<file path="src/rtl/cube_pkg.sv">
// Shared constants, pin-field layout and scan state encoding for the LED cube scanner.
package cube_pkg;

  localparam int N_LAYERS      = 4;
  localparam int N_COLS        = 16;
  localparam int CELL_W        = 64;
  localparam int PIN_W         = 21;
  localparam int LAYER_W       = 2;

  localparam int PIN_COL_LSB   = 0;
  localparam int PIN_LAYER_LSB = 16;
  localparam int PIN_SYNC      = 20;

  typedef enum logic [1:0] {
    ST_IDLE  = 2'd0,
    ST_BLANK = 2'd1,
    ST_DRIVE = 2'd2
  } scan_state_e;

  // Counter width able to hold 0 .. max(a,b)-1.
  function automatic int cnt_width(input int a, input int b);
    int m;
    m = (a > b) ? a : b;
    return (m > 1) ? $clog2(m) : 1;
  endfunction

endpackage

</file>
<file path="src/rtl/cube_frame_buffer.sv">
// Shadow/active double buffer with a single-entry Load handshake.
module cube_frame_buffer
  import cube_pkg::*;
(
  input  logic              clk,
  input  logic              rst_n,
  input  logic [CELL_W-1:0] i_cells,
  input  logic              i_load,
  input  logic              i_swap,
  output logic              o_load_ack,
  output logic [CELL_W-1:0] o_active
);

  logic [CELL_W-1:0] r_shadow;
  logic [CELL_W-1:0] r_active;
  logic              r_pending;
  logic              r_load_ack;
  logic              w_accept;
  logic              w_do_swap;

  // Both decisions use the pre-edge pending flag, so a load colliding with a swap is refused.
  assign w_accept  = i_load & ~r_pending;
  assign w_do_swap = i_swap &  r_pending;

  always_ff @(posedge clk or negedge rst_n) begin
    if (!rst_n) begin
      r_shadow   <= '0;
      r_active   <= '0;
      r_pending  <= 1'b0;
      r_load_ack <= 1'b0;
    end else begin
      r_load_ack <= w_accept;
      if (w_do_swap) r_active <= r_shadow;
      if (w_accept)  r_shadow <= i_cells;
      if (w_accept)       r_pending <= 1'b1;
      else if (w_do_swap) r_pending <= 1'b0;
    end
  end

  assign o_load_ack = r_load_ack;
  assign o_active   = r_active;

endmodule

</file>
<file path="src/rtl/cube_scan_ctrl.sv">
// 4x4x4 cube scan sequencer: blank/drive per layer, frame-boundary buffer swap, registered pins.
module cube_scan_ctrl
  import cube_pkg::*;
#(
  parameter int unsigned DWELL_CYCLES = 1000,
  parameter int unsigned BLANK_CYCLES = 16
) (
  input  logic              clk,
  input  logic              rst_n,
  input  logic [CELL_W-1:0] i_cells,
  input  logic              i_load,
  output logic              o_load_ack,
  input  logic              i_enable,
  output logic [PIN_W-1:0]  o_pins,
  output logic              o_frame_done
);

  localparam int CNT_W = cnt_width(int'(DWELL_CYCLES), int'(BLANK_CYCLES));
  localparam logic [CNT_W-1:0]   DWELL_LAST = CNT_W'(DWELL_CYCLES - 1);
  localparam logic [CNT_W-1:0]   BLANK_LAST = CNT_W'(BLANK_CYCLES - 1);
  localparam logic [LAYER_W-1:0] LAYER_LAST = LAYER_W'(N_LAYERS - 1);

  scan_state_e        r_state, w_state_next;
  logic [LAYER_W-1:0] r_layer, w_layer_next;
  logic [CNT_W-1:0]   r_cnt, w_cnt_next;
  logic [PIN_W-1:0]   r_pins, w_pins_next;
  logic               r_frame_done;
  logic               w_frame_end;
  logic               w_swap;
  logic [CELL_W-1:0]  w_active;

  cube_frame_buffer u_frame_buffer (
    .clk        (clk),
    .rst_n      (rst_n),
    .i_cells    (i_cells),
    .i_load     (i_load),
    .i_swap     (w_swap),
    .o_load_ack (o_load_ack),
    .o_active   (w_active)
  );

  always_ff @(posedge clk or negedge rst_n) begin
    if (!rst_n) begin
      r_state      <= ST_IDLE;
      r_layer      <= '0;
      r_cnt        <= '0;
      r_pins       <= '0;
      r_frame_done <= 1'b0;
    end else begin
      r_state      <= w_state_next;
      r_layer      <= w_layer_next;
      r_cnt        <= w_cnt_next;
      r_pins       <= w_pins_next;
      r_frame_done <= w_frame_end;
    end
  end

  always_comb begin
    w_state_next = r_state;
    w_layer_next = r_layer;
    w_cnt_next   = r_cnt;
    w_swap       = 1'b0;
    w_frame_end  = 1'b0;
    unique case (r_state)
      ST_IDLE: begin
        if (i_enable) begin
          w_state_next = ST_BLANK;
          w_layer_next = '0;
          w_cnt_next   = '0;
          w_swap       = 1'b1;
        end
      end
      ST_BLANK: begin
        if (r_cnt == BLANK_LAST) begin
          w_state_next = ST_DRIVE;
          w_cnt_next   = '0;
        end else begin
          w_cnt_next   = r_cnt + 1'b1;
        end
      end
      ST_DRIVE: begin
        if (r_cnt == DWELL_LAST) begin
          w_cnt_next = '0;
          if (r_layer == LAYER_LAST) begin
            w_frame_end  = 1'b1;
            w_layer_next = '0;
            w_state_next = i_enable ? ST_BLANK : ST_IDLE;
            w_swap       = i_enable;
          end else begin
            w_layer_next = r_layer + 1'b1;
            w_state_next = ST_BLANK;
          end
        end else begin
          w_cnt_next = r_cnt + 1'b1;
        end
      end
      default: begin
        w_state_next = ST_IDLE;
        w_layer_next = '0;
        w_cnt_next   = '0;
      end
    endcase
  end

  // Pins are precomputed from the next state; a swap never coincides with entering DRIVE,
  // so the current active buffer is already the one to display.
  always_comb begin
    w_pins_next = '0;
    if (w_state_next == ST_DRIVE) begin
      w_pins_next[PIN_COL_LSB +: N_COLS]     = w_active[w_layer_next * N_COLS +: N_COLS];
      w_pins_next[PIN_LAYER_LSB +: N_LAYERS] = {{(N_LAYERS-1){1'b0}}, 1'b1} << w_layer_next;
      w_pins_next[PIN_SYNC]                  = (w_layer_next == '0);
    end
  end

  assign o_pins       = r_pins;
  assign o_frame_done = r_frame_done;

endmodule

</file>
<file path="config.mk">
export PLATFORM = asap7
export DESIGN_NAME = cube_scan_ctrl
export DESIGN_NICKNAME = d
export VERILOG_FILES = /design/src/rtl/cube_pkg.sv /design/src/rtl/cube_frame_buffer.sv /design/src/rtl/cube_scan_ctrl.sv
export SDC_FILE = /design/constraint.sdc
export NUM_CORES = 1
export LEC_CHECK = 0
export BUFFER_PORTS_ARGS = -buffer_cell BUFx3_ASAP7_75t_R
export CELL_PAD_IN_SITES_DETAIL_PLACEMENT = 1
export CELL_PAD_IN_SITES_GLOBAL_PLACEMENT = 1
export CORE_AREA = 0.8 0.8 16.8 17
export CORNER = BC
export CTS_CLUSTER_DIAMETER = 5
export CTS_CLUSTER_SIZE = 25
export DETAILED_ROUTE_END_ITERATION = 10
export DIE_AREA = 0 0 17.6 17.8
export MAX_ROUTING_LAYER = M5
export PLACE_DENSITY_LB_ADDON = 0.1
export SYNTH_ARGS = -nofsm -noshare
export SYNTH_HDL_FRONTEND = slang
export SYNTH_SLANG_ARGS = --single-unit
</file>
<file path="constraint.sdc">
# times in ps, capacitances in fF
create_clock -name clk -period 220 [get_ports clk]
set_input_delay 11 -clock clk [delete_from_list [all_inputs] [get_ports clk]]
set_output_delay 11 -clock clk [all_outputs]
set_load 0.5 [all_outputs]
</file>
==> results.sh, run 1 <==
export IMPL_status="finished with violations"
export IMPL_violations="setup timing"
export IMPL_clock_latency_ps=64
export IMPL_syn_to_final_growth_pct=43.08
export IMPL_hold_viol=0
export IMPL_avgSynthCellArea_um2=0.1711
export IMPL_dieArea_um2=313.3
export IMPL_skew_ps=5.132
export IMPL_ant_nets=0
export IMPL_numCtsBuffers=17
export IMPL_p_sw_share_pct=33.03
export IMPL_timing_final_ws_setup_ps=-11.15
export IMPL_fmax_ghz=4.326
export IMPL_cp_max_fo=10
export IMPL_synthXorXnorAreaFrac_pct=0.5795
export IMPL_yosysSeqAreaShare_pct=56.50
export IMPL_vias=8201
export IMPL_synthSimpleGateAreaFrac_pct=13.57
export IMPL_clk_pin_slew_ps=14
export IMPL_cp_num_buf_inv=3
export IMPL_synth_distinct_cells=33
export IMPL_cts_root_buffer_cell="BUFx4"
export IMPL_internal_power_mw=3.452
export IMPL_syn_instance_count=647
export IMPL_rsz0062_at_grt="yes"
export IMPL_synthTopCellsByArea="DFFASRHQNx1, AOI21x1, AND2x2"
export IMPL_required_ps=267
export IMPL_relSlewSlack_pct=63.54
export IMPL_synth_compound_area_share_pct=23.65
export IMPL_r2r_slack_ps=-11
export IMPL_setup_worst_path_start_class="register"
export IMPL_grt_remaining_overflow=0
export IMPL_critPathKind="register to register"
export IMPL_hold_path_class="primary input to register"
export IMPL_ys_ff_latch=165
export IMPL_dr_wl_m4_um=156
export IMPL_yosys_warnings=1
export IMPL_drive_gt1_share_pct=48.52
export IMPL_min_delay_path_depth=5
export IMPL_grt_usage_pct=12.92
export IMPL_cp_cell_sequence="OR4x1 -> OR4x2 -> NOR3x1 -> BUFx3 -> OAI21x1 -> BUFx6f -> BUFx6f -> AOI21x1"
export IMPL_vdd_ir_drop_max_mv=10.92
export IMPL_worst_slew_pin_slew_ps=116.7
export IMPL_wl_m2_um=1004
export IMPL_floorplan_initialDensity_pct=43.48
export IMPL_power_switching_mw=1.703
export IMPL_wl_per_cell_um=2.058
export IMPL_drtIter0Drc=169
export IMPL_dr_wl_m3_um=1528
export IMPL_async_reset_ff_share_pct=100.0
export IMPL_grt_max_degree=69
export IMPL_comb_power_share_pct=38.4
export IMPL_final_max_slew_viol_count=0
export IMPL_die_y_um=17.80
export IMPL_synth_ff_type="DFFASRHQNx1"
export IMPL_arrival_ps=278
export IMPL_cts_sinks=165
export IMPL_port_buffer_count=90
export IMPL_holdWs_ps=1.923
export IMPL_rows=59
export IMPL_path_delay_family="simple AND/OR/NAND/NOR gates"
export IMPL_core_um2=254.6
export IMPL_cts_path_max_buffers=2
export IMPL_io_pins=91
export IMPL_synth_top_cell_area_share_pct=56.50
export IMPL_crit_path_end_kind="register"
export IMPL_fin_crit_sh_pct=105.1
export IMPL_clkPwrFrac_pct=19.2
export IMPL_first_pass_iters=4
export IMPL_grt_pass1_vias=8041
export IMPL_netlist_area_um2=110.7
export IMPL_globalplace_congestion=0.6426
export IMPL_final_setup_tns_ps=-414.9
export IMPL_fp_dieW_um=17.60
export IMPL_wl_um=2754
export IMPL_slowest_stage="DFFASRHQNx1"
export IMPL_grt_pass1_wl_um=3974
export IMPL_synthAdderAreaFrac_pct=0
export IMPL_seqPwrFrac_pct=42.4
export IMPL_nets=1275
export IMPL_synth_top_area_cell="DFFASRHQNx1"
export IMPL_leakage_nw=83.18
export IMPL_synth_comb_area_leader="compound AO/OA/AOI/OAI gates"
export IMPL_hpwl_um=1661
export IMPL_postLayoutCoreUtil_pct=62.21
export IMPL_power_density_nw_per_um2=32540
export IMPL_slowest_delay_ps=47
export IMPL_crit_cells=8
export IMPL_n_antenna_cell=0
export IMPL_crit_top_cell="BUFx6f"
export IMPL_viasPerCell=6.129
export IMPL_r2r_cells=8
export IMPL_setup_viol=84
export IMPL_cts_htree_levels=4
export IMPL_min_period_ps=231.2
export IMPL_drv_cap=0
export IMPL_drcViolationCount=0
export IMPL_cts_tree="built"
cell usage in the layout, fill, tap and decap left out, drive strengths merged, types with 3 or more instances in the layout:
master	synthesis	final
NAND2	11	11
AND3	9	9
OAI21	5	5
XOR2	3	3
OA21	54	54
TIEHI	1	165
AOI21	66	66
BUF	45	440
OR3	5	5
OR4	5	5
NOR2	63	63
AOI211	33	33
AO21	67	67
DFFASRHQN	165	165
INV	33	45
AND2	70	70
stage by stage:
stage / power, mW / instance area (um^2) / setup WS [ps] / cells
after floorplan: 3.382 / 118.3 / -14.22 / 811
after global placement: 3.660 / 129.8 / -5.366 / 1016
after detailed placement: 3.690 / 129.8 / -10.13 / 1016
after CTS: 5.010 / 151.5 / -4.632 / 1268
after global routing: 5.314 / 158.4 / -13.95 / 1338
final: 5.154 / 158.4 / -11.15 / 1338
per-layer routing:
metal,GRT usage [%],vias to the layer above,share of wire [%]
M7,-,-,0
M6,-,0,0
M5,2.327,0,2.3
M4,2.182,68,5.7
M3,21.99,330,55
M2,21.71,4673,36
M1,-,3130,-
state kept, by name, indices dropped and copies added, names as in the netlist:
signal,flops
u_frame_buffer.o_active,64
r_layer,2
r_cnt,10
u_frame_buffer.r_pending,1
o_frame_done,1
u_frame_buffer.r_shadow,64
o_pins,20
r_state,2
u_frame_buffer.o_load_ack,1
final cells by class:
| type | instances | area [um^2] |
|---|---|---|
| timing repair buffer | 419 | 35.81 |
| tap | 118 | 3.441 |
| tie | 165 | 7.217 |
| fill | 1823 | 96.23 |
| inverter | 33 | 1.764 |
| clock buffer | 21 | 3.864 |
| multi-input combinational | 403 | 41.92 |
| sequential | 165 | 62.55 |
| timing repair inverter | 3 | 0.3353 |
| clock inverter | 11 | 1.502 |
timing repair:
action / CTS / global route
gates cloned: 3 / 9
setup buffers: 5 / 5
setup endpoints to repair: 59 / 87
pin swaps: 13 / 17
hold buffers: 212 / 56
gates resized for setup: 8 / 30
endpoints found under the hold margin: 232 / 56
Yosys cell counts, drive strengths merged, types with 2 or more instances:
library cell  number
DFFASRHQN        165
AO21              67
NAND2             11
AND3               9
AOI211            33
XOR2               3
AO22               2
OR4                5
AND2              70
BUF               45
OA21              54
OA211              2
AOI21             66
OR2                2
OR5                2
NOR2              63
OAI21              5
INV               33
OR3                5
kinds of logic (layout without fill, tap and decap cells):
logic type	count (synthesis)	after routing
AOI/OAI and AO/OA	231	231
xor gates and xnor gates	4	4
DFF	165	165
other	1	165
and+or+nand+nor	168	168
buffers and inverters	78	487
power groups by stage:
stage | Sequential [mW] | Clock [mW] | Combinational, mW
finish | 2.18 | 0.990 | 1.98
global placement | 2.21 | 0 | 1.45
detailed placement | 2.21 | 0 | 1.48
CTS | 2.19 | 0.995 | 1.83
global route | 2.22 | 1.03 | 2.07
floorplan | 2.12 | 0 | 1.27
worst min-delay path, cell delays in order:
cell and delay (ps):
BUFx2 10, BUFx3 13, BUFx2 14, AO21x1 12, AO32x1 18
path summary, 6_finish.rpt:
kind                                                           end                                    from
max reg2reg                 u_frame_buffer.o_active[9]$_DFFE_PN0P_                    r_cnt[8]$_DFFE_PN0P_
max in group asynchronous  u_frame_buffer.o_active[39]$_DFFE_PN0P_                                   rst_n
max                         u_frame_buffer.o_active[9]$_DFFE_PN0P_                    r_cnt[8]$_DFFE_PN0P_
min in group asynchronous  u_frame_buffer.r_shadow[17]$_DFFE_PN0P_                                   rst_n
min                                           r_state[0]$_DFF_PN0_                                i_enable
min reg2reg                 u_frame_buffer.o_active[0]$_DFFE_PN0P_  u_frame_buffer.o_active[0]$_DFFE_PN0P_
Power figures use the tool's default switching activity.
==> inputs of run 2 (changes only) <==
--- a/config.mk
+++ b/config.mk
@@ -16,6 +16,7 @@
 export DIE_AREA = 0 0 17.6 17.8
 export MAX_ROUTING_LAYER = M5
 export PLACE_DENSITY_LB_ADDON = 0.1
+export SETUP_SLACK_MARGIN = 5.0
 export SYNTH_ARGS = -nofsm -noshare
 export SYNTH_HDL_FRONTEND = slang
 export SYNTH_SLANG_ARGS = --single-unit
==> run 2 against run 1 <==
Effect of this change:
- the run still ends with setup timing unresolved
- non-clock buffer count rose by 5
- clock skew down 0.28 ps
- total power is 2.6% higher
- worst hold slack improved by 1.3 ps
- die area did not move
==> results.sh, run 2 (synthesis gave the netlist of run 1 again) <==
export IMPL_rsz0062_at_grt="yes"
export IMPL_grt_max_degree=55
export IMPL_fin_crit_sh_pct=103.9
export IMPL_syn_to_final_growth_pct=46.13
export IMPL_wl_per_cell_um=2.031
export IMPL_hold_start="i_enable"
export IMPL_grt_pass1_wl_um=4145
export IMPL_hpwl_um=1656
export IMPL_drv_cap=0
export IMPL_die_y_um=17.80
export IMPL_n_antenna_cell=0
export IMPL_vdd_ir_drop_max_mv=13.08
export IMPL_io_pins=91
export IMPL_final_max_slew_viol_count=0
export IMPL_postLayoutCoreUtil_pct=63.54
export IMPL_fp_dieW_um=17.60
export IMPL_crit_start="r_cnt[7]$_DFFE_PN0P_"
export IMPL_rows=59
export IMPL_cp_max_fo=10
export IMPL_drcViolationCount=0
export IMPL_cts_path_max_buffers=2
export IMPL_final_cells=1341
export IMPL_min_period_ps=228.7
export IMPL_leakage_nw=87.96
export IMPL_ant_nets=0
export IMPL_numCtsBuffers=17
export IMPL_dp_cells=1023
export IMPL_clk_pin_slew_ps=13
export IMPL_drtIter0Drc=96
export IMPL_arrival_ps=276
export IMPL_violations="setup timing"
export IMPL_cts_sinks=165
export IMPL_floorplan_initialDensity_pct=43.48
export IMPL_slowest_stage="DFFASRHQNx1"
export IMPL_setup_worst_path_start_class="register"
export IMPL_final_cell_mix="BUFx2, DFFASRHQNx1, TIEHIx1, BUFx3, AO21x1"
export IMPL_drive_gt1_share_pct=48.65
export IMPL_r2r_slack_ps=-9
export IMPL_layout_commonest_cell="BUFx2"
export IMPL_timing_final_ws_setup_ps=-8.660
export IMPL_cts_root_buffer_cell="BUFx4"
export IMPL_cts_htree_levels=4
export IMPL_regArea_um2=62.55
export IMPL_crit_path_end_kind="register"
export IMPL_fmax_ghz=4.373
export IMPL_min_to="r_state[0]$_DFF_PN0_"
export IMPL_status="finished with violations"
export IMPL_hold_path_class="primary input to register"
export IMPL_multi_input_area_um2=45.36
export IMPL_critPathKind="register to register"
export IMPL_relSlewSlack_pct=72.35
export IMPL_crit_top_cell="OA21x2"
export IMPL_r2r_cells=8
export IMPL_worst_slew_pin_slew_ps=88.47
export IMPL_setup_viol=83
export IMPL_nets=1279
export IMPL_vias=8230
export IMPL_power_density_nw_per_um2=32670
export IMPL_cp_cell_sequence="OR4x1 -> OR4x2 -> AOI21x1 -> OA21x2 -> BUFx6f -> INVx11 -> AOI211x1 -> OA21x2"
export IMPL_required_ps=267
export IMPL_skew_ps=4.853
export IMPL_hold_viol=0
export IMPL_dieArea_um2=313.3
export IMPL_wl_um=2724
export IMPL_slowest_delay_ps=50
export IMPL_postPlaceCellArea_um2=133.0
export IMPL_min_delay_path_depth=5
export IMPL_cts_tree="built"
export IMPL_grt_remaining_overflow=0
export IMPL_globalplace_congestion=0.5977
export IMPL_reg2reg_from="r_cnt[7]$_DFFE_PN0P_"
export IMPL_first_pass_iters=3
export IMPL_viasPerCell=6.137
export IMPL_clock_latency_ps=64
export IMPL_core_um2=254.6
export IMPL_grt_usage_pct=13.49
export IMPL_reg2reg_to="o_pins[6]$_DFF_PN0_"
export IMPL_finalInstanceArea_um2=161.8
export IMPL_port_buffer_count=90
export IMPL_nFillCells=1849
export IMPL_grt_pass1_vias=8086
run 2: changes by cell type in the layout (fill, tap and decap cells not counted), moves of 2 or more:
cell / previous run / this run
BUFx12f: 8 / 1
AND2x4: 1 / 60
BUFx16f: 0 / 3
BUFx6f: 15 / 19
BUFx12: 0 / 2
BUFx3: 122 / 130
AND2x2: 69 / 10
INVx5: 7 / 5
BUFx4: 3 / 1
run 2: metrics by stage:
step	TNS [ps]	hold slack [ps]	setup WS (ps)	power (mW)
2_1_floorplan	-339.3	-5.904	-13.85	3.522
3_3_place_gp	-31.20	17.13	-3.857	3.763
3_5_place_dp	-53.23	17.07	-4.245	3.795
4_1_cts	-135.8	-7.534	-4.312	5.200
5_1_grt	-972.3	0.5183	-14.15	5.456
6_report	-373.4	3.198	-8.660	5.286
run 2: how the worst max path moves through the flow:
| stage | slack [ps] | cells past startpoint | endpoint |
|---|---|---|---|
| floorplan | -14 | 9 | o_pins[10]$_DFF_PN0_ |
| global placement | -4 | 7 | o_pins[6]$_DFF_PN0_ |
| detailed placement | -4 | 7 | o_pins[5]$_DFF_PN0_ |
| CTS | -4 | 8 | o_pins[5]$_DFF_PN0_ |
| global route | -14 | 8 | o_pins[6]$_DFF_PN0_ |
| finish | -9 | 8 | o_pins[6]$_DFF_PN0_ |
run 2: cell type report:
cell class,count,area share [%]
multi-input cells,403,28.04
repair buffers,424,21.96
well taps,118,2.127
flip-flops and latches,165,38.66
clock inverters,11,1.045
repair inverters,2,0.1352
clock buffers,20,2.478
tie cells,165,4.461
inverters,33,1.090
run 2: critical path, delay by kind of cell, from the launching register on:
family / cells / cell delay [ps]
AO/OA/AOI/OAI: 4 / 65
buffers and inverters: 2 / 28
flip-flops: 1 / 50
AND/OR/NAND/NOR: 2 / 64
run 2: where the power goes:
group | internal (mW) | switching, mW | leakage (nW)
logic | 1.22 | 0.831 | 64.2
registers | 1.76 | 0.445 | 19.1
clock network | 0.546 | 0.478 | 4.65
total | 3.53 | 1.75 | 88.0
run 2: timing repair:
| action | 4_1_cts | 5_1_grt |
|---|---|---|
| gates cloned | 7 | 4 |
| hold endpoints to repair | 232 | 53 |
| resized for setup | 17 | 13 |
| hold buffers | 214 | 53 |
| pin swaps | 36 | 26 |
| endpoints found under the setup margin | 91 | 90 |
| setup buffers | 5 | 4 |
run 2: routing by layer:
layer  track usage [%]  share of wire (%)  vias up  wire (um)
M1                   -                  -     3137          -
M2               22.79                 37     4707       1003
M3               22.94                 56      331       1516
M4               2.600                5.7       55        154
M5               2.008                1.8        0         50
M6                   -                  0        0          0
M7                   -                  0        -          0
==> inputs of run 3 (changes only) <==
--- a/config.mk
+++ b/config.mk
@@ -5,15 +5,16 @@
 export SDC_FILE = /design/constraint.sdc
 export NUM_CORES = 1
 export LEC_CHECK = 0
+export ABC_AREA = 1
 export BUFFER_PORTS_ARGS = -buffer_cell BUFx3_ASAP7_75t_R
 export CELL_PAD_IN_SITES_DETAIL_PLACEMENT = 1
 export CELL_PAD_IN_SITES_GLOBAL_PLACEMENT = 1
-export CORE_AREA = 0.8 0.8 16.8 17
+export CORE_AREA = 1 1 17.2 17.4
 export CORNER = BC
 export CTS_CLUSTER_DIAMETER = 5
 export CTS_CLUSTER_SIZE = 25
 export DETAILED_ROUTE_END_ITERATION = 10
-export DIE_AREA = 0 0 17.6 17.8
+export DIE_AREA = 0 0 18.2 18.4
 export MAX_ROUTING_LAYER = M5
 export PLACE_DENSITY_LB_ADDON = 0.1
 export SETUP_SLACK_MARGIN = 5.0
==> run 3 against run 2 <==
Effect of this change:
- worst hold slack lost 0.40 ps
- via count is 6.3% higher
- final area is 2.2% higher
- clock-buffer cell count increased by 1
- clock skew grew 2.3 ps
- critical path depth increased by 1
- clock power about the same
- the run still ends with setup timing unresolved
- non-clock buffer count increased by 3
- largest cell class unchanged
- largest power group unchanged
==> results.sh, run 3 <==
export IMPL_synth_top_cell_area_share_pct=54.96
export IMPL_ant_nets=0
export IMPL_min_period_ps=225.6
export IMPL_rsz0062_at_grt="yes"
export IMPL_yosys_warnings=1
export IMPL_die_y_um=18.40
export IMPL_leakage_nw=87.87
export IMPL_avgSynthCellArea_um2=0.1501
export IMPL_skew_ps=7.137
export IMPL_fin_crit_sh_pct=102.5
export IMPL_seqPwrFrac_pct=42.0
export IMPL_rows=60
export IMPL_violations="setup timing"
export IMPL_hold_path_class="primary input to register"
export IMPL_dieArea_um2=334.9
export IMPL_floorplan_initialDensity_pct=43.51
export IMPL_synthTopCellsByArea="DFFASRHQNx1, NOR2x1, AO21x1"
export IMPL_drv_cap=0
export IMPL_io_pins=91
export IMPL_clock_latency_ps=66
export IMPL_slowest_stage="DFFASRHQNx1"
export IMPL_hold_viol=0
export IMPL_core_um2=261.6
export IMPL_n_antenna_cell=0
export IMPL_cts_path_max_buffers=2
export IMPL_grt_pass1_vias=8266
export IMPL_fp_dieW_um=18.20
export IMPL_crit_path_end_kind="register"
export IMPL_grt_pass1_wl_um=4251
export IMPL_drtIter0Drc=129
export IMPL_grt_remaining_overflow=0
export IMPL_globalplace_congestion=0.5804
export IMPL_comb_power_share_pct=22.4
export IMPL_numCtsBuffers=17
export IMPL_yosysSeqAreaShare_pct=54.96
export IMPL_fmax_ghz=4.433
export IMPL_worst_slew_pin_slew_ps=115.9
export IMPL_slowest_delay_ps=51
export IMPL_critPathKind="register to register"
export IMPL_wl_um=2840
export IMPL_clk_pin_slew_ps=16
export IMPL_postPlaceCellArea_um2=134.6
export IMPL_relSlewSlack_pct=63.79
export IMPL_vdd_ir_drop_max_mv=7.381
export IMPL_crit_top_cell="NOR2x2"
export IMPL_fin_total_pwr_mw=2.879
export IMPL_arrival_ps=273
export IMPL_setup_worst_path_start_class="register"
export IMPL_viasPerCell=5.996
export IMPL_cp_max_fo=9
export IMPL_clkPwrFrac_pct=35.6
export IMPL_grt_usage_pct=12.87
export IMPL_timing_final_ws_setup_ps=-5.579
export IMPL_finalInstanceArea_um2=165.4
export IMPL_cts_sinks=165
export IMPL_nets=1394
export IMPL_wl_per_cell_um=1.947
export IMPL_synth_ff_type="DFFASRHQNx1"
export IMPL_drcViolationCount=0
export IMPL_power_switching_mw=0.9128
export IMPL_vias=8748
export IMPL_synth_top_area_cell="DFFASRHQNx1"
export IMPL_layout_commonest_cell="BUFx2"
export IMPL_synth_common_cells="NOR2x1, DFFASRHQNx1, AO21x1"
export IMPL_synthMostInstantiatedCell="NOR2x1"
export IMPL_synth_distinct_cells=30
export IMPL_internal_power_mw=1.966
export IMPL_final_setup_tns_ps=-83.95
export IMPL_syn_to_final_growth_pct=45.31
export IMPL_cts_htree_levels=4
export IMPL_ys_ff_latch=165
export IMPL_required_ps=267
export IMPL_cts_tree="built"
export IMPL_syn_instance_count=758
export IMPL_async_reset_ff_share_pct=100.0
export IMPL_p_sw_share_pct=31.70
export IMPL_first_pass_iters=4
export IMPL_cp_cell_sequence="NOR2x2 -> NAND2x2 -> NOR2x2 -> AND4x1 -> OAI21x1 -> BUFx6f -> BUFx3 -> NOR2x1 -> AO21x1"
export IMPL_cts_root_buffer_cell="BUFx4"
export IMPL_final_cell_mix="BUFx2, DFFASRHQNx1, TIEHIx1, AO21x1, NOR2x1"
export IMPL_power_density_nw_per_um2=17410
export IMPL_hpwl_um=1686
export IMPL_setup_viol=42
export IMPL_status="finished with violations"
export IMPL_drive_gt1_share_pct=39.13
export IMPL_grt_max_degree=54
export IMPL_netlist_area_um2=113.8
export IMPL_final_max_slew_viol_count=0
export IMPL_port_buffer_count=90
==> run 3: cells by family after synthesis <==
family	synth area share, %
DFF	54.96
xor gates and xnor gates	0.4228
and+or+nand+nor	17.63
buffers and inverters	7.136
AOI/OAI and AO/OA	19.82
other	0.03843
==> run 3: layer usage <==
layer / vias up / routed length (um) / global-route usage [%]
M1: 3366 / - / -
M2: 4975 / 1143 / 23.40
M3: 346 / 1482 / 20.43
M4: 61 / 149 / 2.178
M5: 0 / 66 / 2.343
M6: 0 / 0 / -
M7: - / 0 / -
==> run 3: worst paths after layout <==
check	from	to	slack, ps	depth (start not counted)
max reg2reg	r_cnt[0]$_DFFE_PN0P_	u_frame_buffer.o_active[6]$_DFFE_PN0P_	-6	9
min reg2reg	u_frame_buffer.r_shadow[34]$_DFFE_PN0P_	u_frame_buffer.o_active[34]$_DFFE_PN0P_	51	2
min in group asynchronous	rst_n	u_frame_buffer.o_active[14]$_DFFE_PN0P_	9	6
max	r_cnt[0]$_DFFE_PN0P_	u_frame_buffer.o_active[6]$_DFFE_PN0P_	-6	9
min	i_cells[29]	u_frame_buffer.r_shadow[29]$_DFFE_PN0P_	3	6
max in group asynchronous	rst_n	u_frame_buffer.r_shadow[60]$_DFFE_PN0P_	167	6
==> run 3: power groups by stage <==
| stage | sequential, mW | combinational (mW) | clock (mW) |
|---|---|---|---|
| 3_3_place_gp | 1.19 | 0.374 | 0 |
| 5_1_grt | 1.22 | 0.675 | 1.06 |
| 4_1_cts | 1.17 | 0.613 | 1.03 |
| 6_report | 1.21 | 0.645 | 1.02 |
| 2_1_floorplan | 1.17 | 0.300 | 0 |
| 3_5_place_dp | 1.19 | 0.382 | 0 |
==> run 3: metrics by stage <==
step / hold WS (ps) / utilization [%] / setup WS [ps] / std cells
after detailed placement: 18.88 / 51.47 / 2.914 / 1138
after floorplan: -5.904 / - / -0.2286 / 922
final: 2.793 / 63.23 / -5.579 / 1459
after CTS: -7.067 / 60.25 / 4.839 / 1407
after global routing: 0.4755 / 63.23 / -10.23 / 1459
after global placement: 18.64 / 51.47 / 4.974 / 1138
==> run 3: what timing repair did <==
action | in CTS | in global routing
pin swaps | 0 | 15
endpoints found under the setup margin | 16 | 73
resized for setup | 5 | 65
hold endpoints to repair | 188 | 38
setup buffers | 2 | 7
cloned | 0 | 13
hold buffers | 235 | 32
==> run 3: layout make-up <==
cell class | instances | area (um^2)
Fill cell | 2004 | 96.18
Clock buffer | 21 | 4.024
Timing Repair Buffer | 427 | 36.23
Inverter | 105 | 4.739
Tie cell | 165 | 7.217
Sequential cell | 165 | 62.55
Tap cell | 120 | 3.499
Clock inverter | 11 | 1.502
Multi-Input combinational cell | 445 | 45.62
==> run 3: critical path: cells and delay by family (launching register included) <==
| kind | cells | cell delay (ps) |
|---|---|---|
| compound gates | 2 | 30 |
| flops | 1 | 51 |
| buf+inv | 2 | 44 |
| simple gates | 5 | 75 |
